--- src/rtl/lsu_ctrl_pkg.sv ---
// Shared types and constants for the load/store unit.
package lsu_ctrl_pkg;

  // Access size encodings carried on size_i.
  localparam logic [1:0] SZ_BYTE = 2'b00;
  localparam logic [1:0] SZ_HALF = 2'b01;
  localparam logic [1:0] SZ_WORD = 2'b10;

  typedef enum logic [1:0] {
    S_IDLE = 2'b00,
    S_REQ  = 2'b01,
    S_WAIT = 2'b10,
    S_DONE = 2'b11
  } lsu_state_e;

  // Per-access control bits captured when an access is accepted.
  typedef struct packed {
    logic       we;
    logic [1:0] size;
    logic       unsgn;
  } lsu_ctl_t;

  // Naturally aligned byte/half/word only; size 11 is reserved.
  function automatic logic access_legal(input logic [1:0] size, input logic [1:0] lo);
    case (size)
      SZ_BYTE: access_legal = 1'b1;
      SZ_HALF: access_legal = ~lo[0];
      SZ_WORD: access_legal = (lo == 2'b00);
      default: access_legal = 1'b0;
    endcase
  endfunction

endpackage

--- src/rtl/lsu_ctrl_if.sv ---
// Data-memory bus between the LSU (master) and memory (slave).
interface lsu_ctrl_if #(parameter int XLEN = 32);
  logic            req;
  logic            we;
  logic [XLEN-1:0] addr;
  logic [3:0]      be;
  logic [XLEN-1:0] wdata;
  logic            gnt;
  logic            rvalid;
  logic [XLEN-1:0] rdata;

  modport master (output req, we, addr, be, wdata, input gnt, rvalid, rdata);
  modport slave  (input req, we, addr, be, wdata, output gnt, rvalid, rdata);
endinterface

--- src/rtl/lsu_align.sv ---
// Byte-enable / store-lane replication and load lane extract + extension.
module lsu_align
  import lsu_ctrl_pkg::*;
#(
  parameter int XLEN = 32
) (
  input  logic [1:0]      size,
  input  logic [1:0]      lane,
  input  logic            unsgn,
  input  logic [XLEN-1:0] wdata,
  input  logic [XLEN-1:0] rdata,
  output logic [3:0]      be,
  output logic [XLEN-1:0] wrep,
  output logic [XLEN-1:0] ld
);

  logic [7:0]  b;
  logic [15:0] h;

  // Select the addressed lane and build enables, replicated data and extended load.
  always_comb begin
    b    = rdata[{lane, 3'b000} +: 8];
    h    = rdata[{lane[1], 4'b0000} +: 16];
    be   = 4'b1111;
    wrep = wdata;
    ld   = rdata;
    case (size)
      SZ_BYTE: begin
        be   = 4'b0001 << lane;
        wrep = {(XLEN/8){wdata[7:0]}};
        ld   = {{(XLEN-8){b[7] & ~unsgn}}, b};
      end
      SZ_HALF: begin
        be   = 4'b0011 << {lane[1], 1'b0};
        wrep = {(XLEN/16){wdata[15:0]}};
        ld   = {{(XLEN-16){h[15] & ~unsgn}}, h};
      end
      default: ;
    endcase
  end

endmodule

--- src/rtl/lsu_ctrl.sv ---
// Load/store unit: memory handshake FSM, pipeline stall, timeout, load data register.
module lsu_ctrl
  import lsu_ctrl_pkg::*;
#(
  parameter int XLEN    = 32,
  parameter int TIMEOUT = 16
) (
  input  logic            clk,
  input  logic            rst_n,
  input  logic            req_i,
  input  logic            we_i,
  input  logic [1:0]      size_i,
  input  logic            unsigned_i,
  input  logic [XLEN-1:0] addr_i,
  input  logic [XLEN-1:0] wdata_i,
  output logic            stall_o,
  output logic [XLEN-1:0] dm_data_o,
  output logic            misalign_o,
  output logic            err_o,
  lsu_ctrl_if.master      bus
);

  localparam int CW = $clog2(TIMEOUT + 1);

  lsu_state_e      state_q, state_d;
  lsu_ctl_t        ctl_q;
  logic [XLEN-1:0] addr_q, wdata_q;
  logic [CW-1:0]   cnt_q;
  logic            legal, tmo, ld_fire;
  logic [3:0]      be;
  logic [XLEN-1:0] wrep, ld;

  assign legal   = access_legal(size_i, addr_i[1:0]);
  assign tmo     = (cnt_q == CW'(TIMEOUT - 1));
  assign ld_fire = (state_q == S_WAIT) && bus.rvalid;

  lsu_align #(.XLEN(XLEN)) u_align (
    .size  (ctl_q.size),
    .lane  (addr_q[1:0]),
    .unsgn (ctl_q.unsgn),
    .wdata (wdata_q),
    .rdata (bus.rdata),
    .be    (be),
    .wrep  (wrep),
    .ld    (ld)
  );

  // Bus fields are driven only while requesting so they read zero otherwise.
  assign bus.we    = (state_q == S_REQ) & ctl_q.we;
  assign bus.addr  = (state_q == S_REQ) ? {addr_q[XLEN-1:2], 2'b00} : '0;
  assign bus.be    = (state_q == S_REQ) ? be : 4'b0000;
  assign bus.wdata = (state_q == S_REQ) ? wrep : '0;

  // State register.
  always_ff @(posedge clk) begin
    if (!rst_n) state_q <= S_IDLE;
    else        state_q <= state_d;
  end

  // Capture the access when it is accepted out of IDLE.
  always_ff @(posedge clk) begin
    if (!rst_n) begin
      ctl_q   <= '0;
      addr_q  <= '0;
      wdata_q <= '0;
    end else if (state_q == S_IDLE && req_i && legal) begin
      ctl_q   <= '{we: we_i, size: size_i, unsgn: unsigned_i};
      addr_q  <= addr_i;
      wdata_q <= wdata_i;
    end
  end

  // Timeout counter: zero while idle, counts each REQ/WAIT cycle.
  always_ff @(posedge clk) begin
    if (!rst_n)                                       cnt_q <= '0;
    else if (state_q == S_REQ || state_q == S_WAIT)   cnt_q <= cnt_q + 1'b1;
    else                                              cnt_q <= '0;
  end

  // Load result register: updated by a completed load, cleared by a timeout.
  always_ff @(posedge clk) begin
    if (!rst_n)       dm_data_o <= '0;
    else if (ld_fire) dm_data_o <= ld;
    else if (err_o)   dm_data_o <= '0;
  end

  // Next state and handshake outputs; gnt/rvalid win over a same-cycle timeout.
  always_comb begin
    state_d    = state_q;
    stall_o    = 1'b0;
    misalign_o = 1'b0;
    err_o      = 1'b0;
    bus.req    = 1'b0;
    case (state_q)
      S_IDLE: if (req_i) begin
        if (legal) begin
          stall_o = 1'b1;
          state_d = S_REQ;
        end else begin
          misalign_o = 1'b1;
        end
      end
      S_REQ: begin
        stall_o = 1'b1;
        bus.req = 1'b1;
        if (bus.gnt)  state_d = ctl_q.we ? S_DONE : S_WAIT;
        else if (tmo) begin
          err_o   = 1'b1;
          state_d = S_DONE;
        end
      end
      S_WAIT: begin
        stall_o = 1'b1;
        if (bus.rvalid) state_d = S_DONE;
        else if (tmo) begin
          err_o   = 1'b1;
          state_d = S_DONE;
        end
      end
      default: state_d = S_IDLE;
    endcase
  end

endmodule

--- src/flat_wrapper.sv ---
// flat-port wrapper written by rule: the top's interface ports become plain ports
module lsu_ctrl_flat import lsu_ctrl_pkg::*;
#(
  parameter int XLEN    = 32,
  parameter int TIMEOUT = 16
)
  (clk, rst_n, req_i, we_i, size_i, unsigned_i, addr_i, wdata_i, stall_o, dm_data_o, misalign_o, err_o, bus_req, bus_we, bus_addr, bus_be, bus_wdata, bus_gnt, bus_rvalid, bus_rdata);
  lsu_ctrl_if #(.XLEN(XLEN)) bus_i ();
  input  logic clk;
  input  logic rst_n;
  input  logic req_i;
  input  logic we_i;
  input  logic [1:0] size_i;
  input  logic unsigned_i;
  input  logic [XLEN-1:0] addr_i;
  input  logic [XLEN-1:0] wdata_i;
  output logic stall_o;
  output logic [XLEN-1:0] dm_data_o;
  output logic misalign_o;
  output logic err_o;
  output wire logic [$bits(bus_i.req)-1:0] bus_req;
  output wire logic [$bits(bus_i.we)-1:0] bus_we;
  output wire logic [$bits(bus_i.addr)-1:0] bus_addr;
  output wire logic [$bits(bus_i.be)-1:0] bus_be;
  output wire logic [$bits(bus_i.wdata)-1:0] bus_wdata;
  input wire logic [$bits(bus_i.gnt)-1:0] bus_gnt;
  input wire logic [$bits(bus_i.rvalid)-1:0] bus_rvalid;
  input wire logic [$bits(bus_i.rdata)-1:0] bus_rdata;
  assign bus_req = bus_i.req;
  assign bus_we = bus_i.we;
  assign bus_addr = bus_i.addr;
  assign bus_be = bus_i.be;
  assign bus_wdata = bus_i.wdata;
  assign bus_i.gnt = bus_gnt;
  assign bus_i.rvalid = bus_rvalid;
  assign bus_i.rdata = bus_rdata;
  lsu_ctrl #(.XLEN(XLEN), .TIMEOUT(TIMEOUT)) u_core (.clk(clk), .rst_n(rst_n), .req_i(req_i), .we_i(we_i), .size_i(size_i), .unsigned_i(unsigned_i), .addr_i(addr_i), .wdata_i(wdata_i), .stall_o(stall_o), .dm_data_o(dm_data_o), .misalign_o(misalign_o), .err_o(err_o), .bus(bus_i));
endmodule
--- config.mk ---
export PLATFORM = asap7
export DESIGN_NAME = lsu_ctrl_flat
export DESIGN_NICKNAME = d
export VERILOG_FILES = /design/src/rtl/lsu_ctrl_pkg.sv /design/src/rtl/lsu_ctrl_if.sv /design/src/rtl/lsu_align.sv /design/src/rtl/lsu_ctrl.sv /design/src/flat_wrapper.sv
export SDC_FILE = /design/constraint.sdc
export NUM_CORES = 1
export LEC_CHECK = 0
export BUFFER_PORTS_ARGS = -buffer_cell BUFx2_ASAP7_75t_R
export CORE_UTILIZATION = 30
export CORNER = BC
export DETAILED_ROUTE_END_ITERATION = 6
export GPL_ROUTABILITY_DRIVEN = 1
export PLACE_DENSITY = 0.5
export SLEW_MARGIN = 20
export SYNTH_ARGS = -nofsm -noshare
export SYNTH_HDL_FRONTEND = slang
export SYNTH_HIERARCHICAL = 1
export SYNTH_MINIMUM_KEEP_SIZE = 0
export SYNTH_SLANG_ARGS = --single-unit
--- constraint.sdc ---
# times in ps, capacitances in fF
create_clock -name clk -period 259 [get_ports clk]
set_clock_uncertainty 15 [all_clocks]
set_input_delay 25.9 -clock clk [delete_from_list [all_inputs] [get_ports clk]]
set_output_delay 25.9 -clock clk [all_outputs]
set_load 0.5 [all_outputs]
# Yosys cells after proc, flatten, opt, wreduce, memory -nomap -nowiden
# Cells that the tools add are included.
[word_totals]
output_inout_bits = 105
elab_cells = 65
inputBits = 105
regBits = 107
[classes]
n_eq_ne = 8
muxes = 27
bitwise_logic = 5
addsub = 1
n_shift = 4
reduce_logical = 12
[op_table]
columns = ["operator", "count"]
rows = [
  ["two-way mux 32 bit", 4],
  ["one-hot mux 32 bit (2 select lines)", 2],
  ["indexed part select 32 x 6 -> 16 bit", 1],
  ["indexed part select 32 x 6 -> 8 bit", 1],
  ["two-way mux 1 bit", 10],
  ["two-way mux 2 bit", 5],
  ["zero test 2 bit", 4],
  ["one-hot mux 4 bit (2 select lines)", 1],
  ["== test 2 x 1 -> 1 bit, second input constant", 3],
  ["one-hot mux 2 bit (3 select lines)", 1],
  ["adder 5 x 1 -> 5 bit, second input constant", 1],
  ["== test 5 x 4 -> 1 bit, second input constant", 1],
  ["== test 2 bit, second input constant", 2],
  ["two-way mux 4 bit", 1],
  ["one-hot mux 1 bit (2 select lines)", 2],
  ["AND reduction 2 bit", 2],
  ["<< shifter 1 x 2 -> 4 bit, first input constant", 1],
  ["<< shifter 2 x 2 -> 4 bit, first input constant", 1],
  ["bitwise AND 1 bit", 3],
  ["logical AND 1 bit", 3],
  ["one-hot mux 1 bit (3 select lines)", 1],
  ["inequality test 2 x 1 -> 1 bit, second input constant", 1],
  ["inequality test 2 bit, second input constant", 1],
  ["NOT 1 bit", 2],
  ["3 further kinds", 3],
]

# Longest topological paths before layout
# Gate-level depths: netlist (run 1).
[logic_depth]
ltp_word = 6
ltp_mapped = 8
depth_no_buf = 6

# Modules after synthesis
# Netlist (run 1), hierarchy kept.
[modules_own_cells]
columns = ["module", "cells_each", "seq_area_each_um2", "area_each_um2", "n_inst"]
rows = [
  ["lsu_ctrl", 501, 31.201, 65.697, 1],
  ["lsu_align", 199, 0.000, 19.698, 1],
]

# Worst setup path after synthesis (run 1)
# Ideal clock, no wire load.
[synth_timing]
path_kind = "flip-flop to flip-flop"
start = "reg u_core/ctl_q[2] (netlist bit)"
end = "reg u_core.dm_data_o[13]"
arrival_ps = 190.0
slack_ps = 44.8
stages_incl_launch_ff = 8
n_path_buf = 1
period_less_slack_ps = 214.2
required_ps = 234.8
setup_ps = 9.2
path_cell_list = "DFFHQNx1 INVx1 NOR2x1 AND2x2 AO22x2 BUFx6f AO222x2 AO32x1"
[synth_between]
elab_chain_cells = 3
elab_cells_between_ends = 4
cone_classes = "eq/ne (1); mux (2); reduce/logical (1)"
[synth_rtl]
columns = ["item", "line_no", "source"]
rows = [
  ["start, declared", "lsu_ctrl.sv:26", "lsu_ctl_t ctl_q;"],
  ["start signal, assigned", "lsu_ctrl.sv:67", "ctl_q <= '{we: we_i, size: size_i, unsgn: unsigned_i};"],
  ["== test 2 x 1 -> 1 bit / zero test 2 bit (equally long branches)", "lsu_align.sv:27", "case (size)"],
  ["one-hot mux 32 bit (2 select lines) *", "lsu_align.sv:27", ""],
  ["via u_core.ld[13]", "lsu_ctrl.sv:31", "logic [XLEN-1:0] wrep, ld;"],
  ["two-way mux 32 bit *", "lsu_ctrl.sv:83", "else if (ld_fire) dm_data_o <= ld;"],
  ["end signal, assigned", "lsu_ctrl.sv:83", ""],
  ["end, declared", "lsu_ctrl.sv:17", "output logic [XLEN-1:0] dm_data_o,"],
]
# The timed path passes the listed nets; every way through them passes the cells marked *.
# A chain may end at the register's enable or synchronous reset.

# Worst setup path after layout (run 1)
[layout_timing]
start = "reg u_core.addr_q[1]"
end = "reg u_core.dm_data_o[15]"
[layout_between]
elab_chain_cells = 4
elab_cells_between_ends = 5
cone_classes = "shift (2); mux (2); bitwise (1)"
[layout_rtl]
columns = ["item", "line_no", "source"]
rows = [
  ["start, declared", "lsu_ctrl.sv:27", "logic [XLEN-1:0] addr_q, wdata_q;"],
  ["start signal, assigned", "lsu_ctrl.sv:68", "addr_q <= addr_i;"],
  ["indexed part select 32 x 6 -> 8 bit", "lsu_align.sv:22", "b = rdata[{lane, 3'b000} +: 8];"],
  ["bitwise AND 1 bit", "lsu_align.sv:31", "ld = {{(XLEN-8){b[7] & ~unsgn}}, b};"],
  ["one-hot mux 32 bit (2 select lines) *", "lsu_align.sv:27", ""],
  ["via u_core.ld[15]", "lsu_ctrl.sv:31", ""],
  ["two-way mux 32 bit *", "lsu_ctrl.sv:83", ""],
]
# Marks and branches as above.

==> run_results.csv, run 1 <==
group,metric,value,unit
run_status,status,"finished, final reports clean",
drt,antenna_left,0,
sta,worstMarginPinSlew,107,ps
pwr,leakagePower,77.1,nW
floorplanning,fp.dieArea,356,sq um
sta,timing.final.hold_violations,0,
sta,grt_setup_unrepaired,"no",
sta,tns,0,ps
worst_hold_path,hp-class,"in2reg",
setup_path,ff2ff_path_depth,7,
synthesis,yosys_warnings,34,
placement,dp_hpwl,1740,um
grt,grt_pass1_wl,3890,um
synthesis,avgSynthCellArea,0.122,sq um
floorplanning,ios,210,
finish,drive_above_1_share,0.617,
setup_path,crit_type,"reg2reg",
pwr,peakVddDrop,0.00393,V
pwr,power_density,14100,nW/um^2
grt,groute.usage.overall,0.0850,
grt,first_global_vias,7239,
sta,fin_crit,255,ps
placement,io_buffers,207,
clock_network,path_clk_slew,25,ps
drt,drcViolationCount,0,
finish,area_growth,38.5,%
synthesis,ys_seq_area_frac,0.365,
drt,drt-wirelength-per-cell,2.13,um
clock_network,clock_path_buffers,2,
finish,final_common_cell,"BUFx2",
synthesis,syn_area,85.4,sq um
placement,globalplace.congestion,0.549,
worst_hold_path,holdPathStages,4,
drt,wirelength,2560,um
setup_path,cp-start-kind,"flip-flop",
floorplanning,die_x,18.9,um
floorplanning,core-area,281,sq um
clock_network,htree_levels,3,
drt,dr.pass1.iters,4,
clock_network,clkLatencyLatePin,51,ps
grt,grt_max_degree,67,
floorplanning,die_h,18.9,um
finish,final_nets,1179,
sta,fmax,3920,MHz
clock_network,cts_tree,"built",
drt,vias,7885,
sta,post-route-period-util,0.984,
run,cap_violations,0,
sta,slew_headroom,0.667,
sta,finalSetupViolCount,0,
drt,vias_per_cell,6.55,
drt,drt_iter0_drc,156,
synthesis,synthCells,700,
setup_path,worst-path-max-fanout,16,
setup_path,worstPathArrival,291,ps
floorplanning,core.rowCount,62,
clock_network,cts_buffers,9,
floorplanning,start_util,0.304,
finish,mostFrequentLayoutCells,"BUFx2 (406), DFFHQNx1 (104), OA211x2 (75)",
sta,maxSlewViolCount,0,
setup_path,required,295,ps
synthesis,ys_types,28,
placement,dpl.cell_count,977,
grt,grt-ovfl-total,0,
clock_network,cts.sink_count,107,
setup_path,end_kind,"flip-flop",
finish,stdcell_count,1203,
finish,antenna_cells,0,
clock_network,root_buffer,"BUFx4",
synthesis,synth_seq_cells,107,
## what timing repair did
action	in CTS	in global routing
hold buffers	198	1
endpoints found under the setup margin	55	57
setup buffers	4	5
gates cloned	2	0
resized for setup	10	5
hold endpoints to repair	102	1
## stage by stage
stage	utilization	instance area (sq um)	hold WS, ps	setup slack [ps]	total power (W)
floorplan	-	85.4	22.0	44.8	0.00107
global placement	0.355	99.7	30.3	18.7	0.00115
detailed placement	0.355	99.7	30.7	19.2	0.00114
CTS	0.419	118	0.0194	0.261	0.00167
global route	0.421	118	0.473	0.665	0.00172
finish	0.421	118	3.13	4.06	0.00166
## report_power, final
group	leakage (nW)	internal (W)	switching (W)	total, W
Clock	1.99	0.000209	0.000235	0.000444
Sequential	17.6	0.000677	0.0000212	0.000698
Combinational	57.5	0.000297	0.000224	0.000521
Total	77.1	0.00118	0.000481	0.00166
## flip-flops by register name, summed over array words and instances, names as in the netlist
| register | count |
|---|---|
| u_core/addr_q | 32 |
| u_core/dm_data_o | 32 |
| u_core/wdata_q | 32 |
| u_core/cnt_q | 5 |
| u_core/ctl_q | 4 |
| u_core/state_q | 2 |
## cell type report
type	count	area (sq um)
clock buffers	12	1.91
tie cells	2	0.0875
multi-input cells	441	44.6
flip-flops and latches	107	31.2
clock inverters	4	0.816
repair buffers	433	32.4
inverters	80	3.62
fillers	1452	163
well taps	124	3.62
## per-layer routing
metal  share of wire  vias up  routed length, um  global-route usage
M1                 -     3163                  -                   -
M2              0.43     4146               1090               0.200
M3              0.44      473               1130               0.157
M4             0.097      103                249              0.0368
M5             0.033        0                 84              0.0223
M6                 0        0                  0                   0
M7                 0        -                  0                   0
## synthesized netlist by cell type, drive strengths merged
master	number	area share
AND2	56	0.057
AND3	40	0.041
AND4	2	0.0026
AO21	68	0.070
AO211	7	0.019
AO22	1	0.0017
AO221	9	0.015
AO222	8	0.016
AO32	33	0.045
BUF	72	0.072
DFFHQN	107	0.37
INV	80	0.041
NAND2	39	0.040
NAND3	1	0.0019
NOR2	36	0.037
OA21	19	0.023
OA211	75	0.10
OAI21	1	0.0014
OR2	37	0.038
OR3	6	0.0061
OR4	1	0.0012
TIELO	1	0.00051
XOR2	1	0.0019
## worst paths after layout
path	end	start	slack, ps
worst max-delay path	u_core/dm_data_o[15]$_SDFFE_PN0P_	u_core/addr_q[1]$_SDFFE_PN0P_	4
worst max register to register	u_core/dm_data_o[15]$_SDFFE_PN0P_	u_core/addr_q[1]$_SDFFE_PN0P_	4
worst min register to register	u_core/cnt_q[3]$_SDFF_PN0_	u_core/cnt_q[3]$_SDFF_PN0_	31
worst min-delay path	u_core/addr_q[30]$_SDFFE_PN0P_	addr_i[30]	3
## cell families after synthesis
family                    count (synthesis)  share of synthesized area
DFF                                     107                      0.365
AOI/OAI and AO/OA                       221                      0.294
and+or+nand+nor                         218                      0.225
buffers and inverters                   152                      0.113
xor gates and xnor gates                  1                    0.00188
other                                     1                   0.000512
## worst max-delay path, cell delays in order (launching register included)
cell and delay (ps):
DFFHQNx1 42, INVx1 25, INVx1 16, BUFx3 24, AO21x1 45, AO222x2 46, BUFx2 14, AO32x1 21
(Power assumes the default switching activity.)
==> inputs of run 2 (changes only) <==
ABC_AREA = 1   (was unset)
PLACE_DENSITY = 0.49   (was 0.5)
==> run_results.csv, run 2 <==
group,metric,value,unit
run_status,status,"finished, final reports clean",
pwr,leakagePower,83.2,nW
synthesis,avgSynthCellArea,0.110,sq um
drt,wirelength,2690,um
run,cap_violations,0,
setup_path,end_kind,"primary output",
grt,grt-ovfl-total,0,
drt,vias_per_cell,6.01,
placement,io_buffers,207,
clock_network,clkLatencyLatePin,53,ps
finish,stdcell_count,1421,
setup_path,worstPathArrival,217,ps
synthesis,synth_compound_area_frac,0.321,
placement,dpl.cell_count,1180,
drt,drt_iter0_drc,147,
clock_network,cts.sink_count,107,
floorplanning,core-area,321,sq um
finish,area_growth,36.3,%
finish,final_common_cell,"BUFx2",
placement,globalplace.congestion,0.546,
floorplanning,die_h,20.1,um
drt,dr.pass1.iters,4,
synthesis,yosys_warnings,34,
pwr,peakVddDrop,0.00371,V
clock_network,cts_tree,"built",
sta,finalSetupViolCount,0,
sta,grt_setup_unrepaired,"yes",
finish,final_nets,1389,
finish,top_regs,"u_core/addr_q x32, u_core/dm_data_o x32, u_core/wdata_q x32",
setup_path,crit_type,"reg2out",
finish,final_util,0.417,
synthesis,yosysTopAreaCell,"DFFHQNx1",
synthesis,yosys-top-cells-count,"INVx1 (211), AOI21x1 (112), DFFHQNx1 (107)",
finish,fill_cells,1750,
synthesis,ys_seq_area_frac,0.317,
drt,drcViolationCount,0,
sta,worstMarginPinSlew,102,ps
setup_path,crit_chain,"BUFx6f, AND2x4, NAND2x2, NOR2x2, OR3x1, BUFx2",
clock_network,clock_path_buffers,2,
sta,fmax,3870,MHz
synthesis,synth.area.top_cells,"DFFHQNx1 (32%), AOI21x1 (13%), INVx1 (9.4%)",
sta,post-route-period-util,0.997,
drt,antenna_left,0,
finish,mostFrequentLayoutCells,"BUFx2 (423), INVx1 (207), AOI21x1 (112)",
pwr,finalPower,0.00162,W
synthesis,synthAdderAreaFrac,0,
floorplanning,die_x,20.1,um
grt,grt_max_degree,66,
setup_path,cp-start-kind,"flip-flop",
grt,first_global_vias,8032,
floorplanning,core.rowCount,66,
finish,drive_above_1_share,0.471,
synthesis,synth-simple-area-share,0.195,
clock_network,path_clk_slew,27,ps
worst_hold_path,hp-class,"in2reg",
grt,grt_pass1_wl,4160,um
sta,slew_headroom,0.682,
floorplanning,fp.dieArea,404,sq um
synthesis,yosys_most_used_dff,"DFFHQNx1",
drt,drt-wirelength-per-cell,1.89,um
sta,maxSlewViolCount,0,
finish,multi_input_area,51.3,sq um
finish,regArea,31.2,sq um
sta,timing.final.hold_violations,0,
synthesis,synth_comb_area_leader,"compound AO/OA/AOI/OAI gates",
synthesis,ys_async_sr_fraction,0,
clock_network,htree_levels,3,
clock_network,root_buffer,"BUFx4",
setup_path,cp_slowest_stage_delay,56,ps
sta,tns,0,ps
synthesis,synthCells,890,
clock_network,cts_buffers,9,
sta,fin_crit,258,ps
setup_path,worst-path-max-fanout,10,
pwr,power_density,12100,nW/um^2
setup_path,required,218,ps
synthesis,synthXorXnorAreaFrac,0.00163,
synthesis,synth_top_area_frac,0.317,
sta,hold_ws,1.28,ps
synthesis,synth_seq_cells,107,
grt,groute.usage.overall,0.0800,
floorplanning,start_util,0.306,
floorplanning,ios,210,
synthesis,synth_most_common_cell,"INVx1",
synthesis,syn_area,98.3,sq um
synthesis,ys_types,33,
setup_path,crit_slowest_cell,"DFFHQNx2",
drt,vias,8542,
finish,antenna_cells,0,
placement,dp_hpwl,1930,um
-- run 2: path summary, 6_finish.rpt --
| check | start | end | slack [ps] | cells past startpoint |
|---|---|---|---|---|
| setup / recovery | u_core/state_q[1]$_SDFFE_PN0P_ | stall_o | 0.8 | 6 |
| hold / removal | wdata_i[23] | u_core/wdata_q[23]$_SDFFE_PN0P_ | 1 | 6 |
| setup reg to reg | u_core/ctl_q[2]$_SDFFE_PN0P_ | u_core/dm_data_o[26]$_SDFFE_PN0P_ | 31 | 7 |
| hold reg to reg | u_core/cnt_q[1]$_SDFF_PN0_ | u_core/cnt_q[1]$_SDFF_PN0_ | 32 | 2 |
-- run 2: final cells by class --
cell class	instances	area share
multi-input cells	492	0.383
repair buffers	456	0.263
flip-flops and latches	107	0.233
inverters	216	0.0720
well taps	132	0.0287
clock inverters	6	0.0120
clock buffers	10	0.00772
tie cells	2	0.000653
-- run 2: cell families after synthesis --
kind of cell / Yosys count
buf+inv: 290
compound gates: 278
simple gates: 213
flops: 107
xor+xnor: 1
other cells: 1
-- run 2: what timing repair did --
action / in CTS / in global routing
resized for setup: 12 / 9
endpoints found under the hold margin: 103 / 5
setup buffers: 2 / 6
pin swaps: 0 / 4
endpoints found under the setup margin: 29 / 67
hold buffers: 211 / 5
gates cloned: 0 / 1
-- run 2: critical path, delay by kind of cell, from the launching register on --
family | cells | cell delay, ps
buffers and inverters | 2 | 33
DFF | 1 | 56
and+or+nand+nor | 4 | 73
-- run 2: layer usage --
layer  share of wire  wire, um  vias up  GRT usage
M4             0.087       235       92     0.0325
M2              0.44      1170     4471      0.188
M5             0.029        78        0     0.0180
M6                 0         0        0          0
M3              0.45      1200      416      0.152
M1                 -         -     3563          -
M7                 0         0        -          0
-- run 2: stage by stage --
step | instance area, sq um | setup WS, ps
floorplan | 98.4 | 45.9
global placement | 114 | 30.3
detailed placement | 114 | 30.0
CTS | 133 | 0.314
global route | 134 | -7.94
finish | 134 | 0.767
-- run 2: where the power goes --
part           switching, W  internal [W]
Clock              0.000261      0.000120
Sequential        0.0000120      0.000676
Combinational      0.000296      0.000259
==> inputs of run 3 (changes only) <==
ABC_AREA = unset   (was 1)
PLACE_DENSITY = unset   (was 0.49)
PLACE_DENSITY_LB_ADDON = 0.1   (was unset)
==> run_results.csv, run 3 (synthesis gave the netlist of run 1 again) <==
group,metric,value,unit
run_status,status,"finished, final reports clean",
drt,antenna_left,0,
finish,mostFrequentLayoutCells,"BUFx2 (410), DFFHQNx1 (105), INVx1 (75), OA211x2 (75), AO21x1 (67)",
drt,vias,7891,
setup_path,cp-start-kind,"flip-flop",
clock_network,htree_levels,3,
grt,first_global_vias,7697,
clock_network,cts.sink_count,107,
placement,dp_hpwl,1800,um
worst_hold_path,hp-class,"in2reg",
finish,drive_above_1_share,0.615,
pwr,clkPwrFrac,0.253,
setup_path,crit_type,"reg2out",
sta,finalSetupViolCount,0,
sta,timing.final.hold_violations,0,
drt,drt-wirelength-per-cell,2.10,um
drt,drcViolationCount,0,
drt,dr.pass1.iters,4,
finish,fill_cells,1488,
sta,tns,0,ps
clock_network,clkLatencyLatePin,51,ps
setup_path,end_kind,"primary output",
finish,area_growth,37.7,%
pwr,p_int,0.00116,W
setup_path,crit_chain,"INVx1, BUFx4f, AND2x2, AO21x1, AO21x1, AND3x1, BUFx2",
pwr,swShare,0.290,
sta,maxSlewViolCount,0,
clock_network,path_clk_slew,23,ps
finish,multi_input_area,44.6,sq um
drt,drt_iter0_drc,174,
sta,fin_crit,249,ps
pwr,p_comb_frac,0.319,
setup_path,cp_slowest_stage_delay,44,ps
floorplanning,start_util,0.304,
setup_path,crit_slowest_cell,"DFFHQNx1",
pwr,peakVddDrop,0.00369,V
drt,vias_per_cell,6.55,
floorplanning,core-area,281,sq um
setup_path,crit_top_cell,"AO21x1",
setup_path,worst-path-max-fanout,14,
floorplanning,die_x,18.9,um
sta,post-route-period-util,0.962,
clock_network,clock_path_buffers,2,
finish,top_regs,"u_core/addr_q x32, u_core/dm_data_o x32, u_core/wdata_q x32",
grt,grt-ovfl-total,0,
clock_network,root_buffer,"BUFx4",
pwr,p_seq_frac,0.428,
pwr,p_sw,0.000473,W
drt,wirelength,2520,um
sta,worstMarginPinSlew,97.2,ps
finish,final_util,0.418,
sta,grt_setup_unrepaired,"yes",
clock_network,cts_buffers,9,
clock_network,cts_tree,"built",
finish,final_nets,1180,
placement,globalplace.congestion,0.555,
sta,slew_headroom,0.696,
placement,io_buffers,207,
finish,final_common_cell,"BUFx2",
pwr,leakagePower,76.5,nW
pwr,power_density,13900,nW/um^2
grt,grt_pass1_wl,3930,um
grt,grt_max_degree,64,
floorplanning,die_h,18.9,um
sta,fmax,4010,MHz
finish,regArea,31.2,sq um
floorplanning,core.rowCount,62,
setup_path,required,218,ps
finish,antenna_cells,0,
floorplanning,fp.dieArea,356,sq um
pwr,finalPower,0.00163,W
floorplanning,ios,210,
setup_path,worstPathArrival,208,ps
run,cap_violations,0,
grt,groute.usage.overall,0.0849,
-- run 3: cell types whose count changed in the layout (fill, tap and decap cells not counted), sizes merged, moves of 44 or more --
cell,change
INV,-135
AOI21,-112
OA211,+75
NAND2,-61
OA21,-52
AO21,+44
-- run 3: repair_timing --
action                                  in CTS  in global routing
setup buffers                                4                  0
hold buffers                               201                  1
endpoints found under the hold margin      104                  1
endpoints found under the setup margin      68                 24
gates cloned                                 1                  0
gates resized for setup                      7                  6
-- run 3: worst paths after layout --
check / from / to / slack, ps / depth (start not counted)
min reg2reg: u_core/dm_data_o[25]$_SDFFE_PN0P_ / u_core/dm_data_o[25]$_SDFFE_PN0P_ / 32 / 2
max: u_core/ctl_q[1]$_SDFFE_PN0P_ / bus_wdata[29] / 10 / 7
min: bus_rvalid / u_core/dm_data_o[28]$_SDFFE_PN0P_ / 4 / 3
max reg2reg: u_core/addr_q[1]$_SDFFE_PN0P_ / u_core/dm_data_o[27]$_SDFFE_PN0P_ / 30 / 7
-- run 3: final cells by class --
type | count | area share
clock buffers | 13 | 0.0151
clock inverters | 3 | 0.00260
inverters | 80 | 0.0305
multi-input cells | 441 | 0.379
flip-flops and latches | 107 | 0.266
well taps | 124 | 0.0307
tie cells | 2 | 0.000744
repair buffers | 434 | 0.276
-- run 3: metal layers --
| layer | routed length, um | up-vias | share of wire | global-route usage |
|---|---|---|---|---|
| M7 | 0 | - | 0 | 0 |
| M6 | 0 | 0 | 0 | 0 |
| M5 | 120 | 0 | 0.048 | 0.0305 |
| M4 | 214 | 118 | 0.085 | 0.0314 |
| M3 | 1160 | 467 | 0.46 | 0.165 |
| M2 | 1030 | 4141 | 0.41 | 0.188 |
| M1 | - | 3165 | - | - |
-- run 3: metrics by stage --
step | instances | hold WS (ps) | instance area [sq um] | worst slack, ps
finish | 1204 | 3.57 | 118 | 9.74
global route | 1204 | 1.63 | 118 | -0.00960
CTS | 1203 | 0.159 | 117 | 0.514
detailed placement | 981 | 30.7 | 100 | 29.4
global placement | 981 | 30.2 | 100 | 32.2
floorplan | 701 | 22.0 | 85.4 | 44.8
-- run 3: worst max-delay path: cells and delay by family, from the launching register on --
kind	cells	cell delay, ps
buffers and inverters	3	47
flip-flops	1	44
AND/OR/NAND/NOR	2	32
AO/OA/AOI/OAI	2	33
-- run 3: power by group through the flow --
stage | Clock, W | Sequential (W) | Combinational [W]
after global routing | 0.000435 | 0.000701 | 0.000544
after floorplan | 0 | 0.000721 | 0.000346
after global placement | 0 | 0.000724 | 0.000420
after CTS | 0.000419 | 0.000699 | 0.000518
after detailed placement | 0 | 0.000725 | 0.000422
final | 0.000412 | 0.000699 | 0.000520
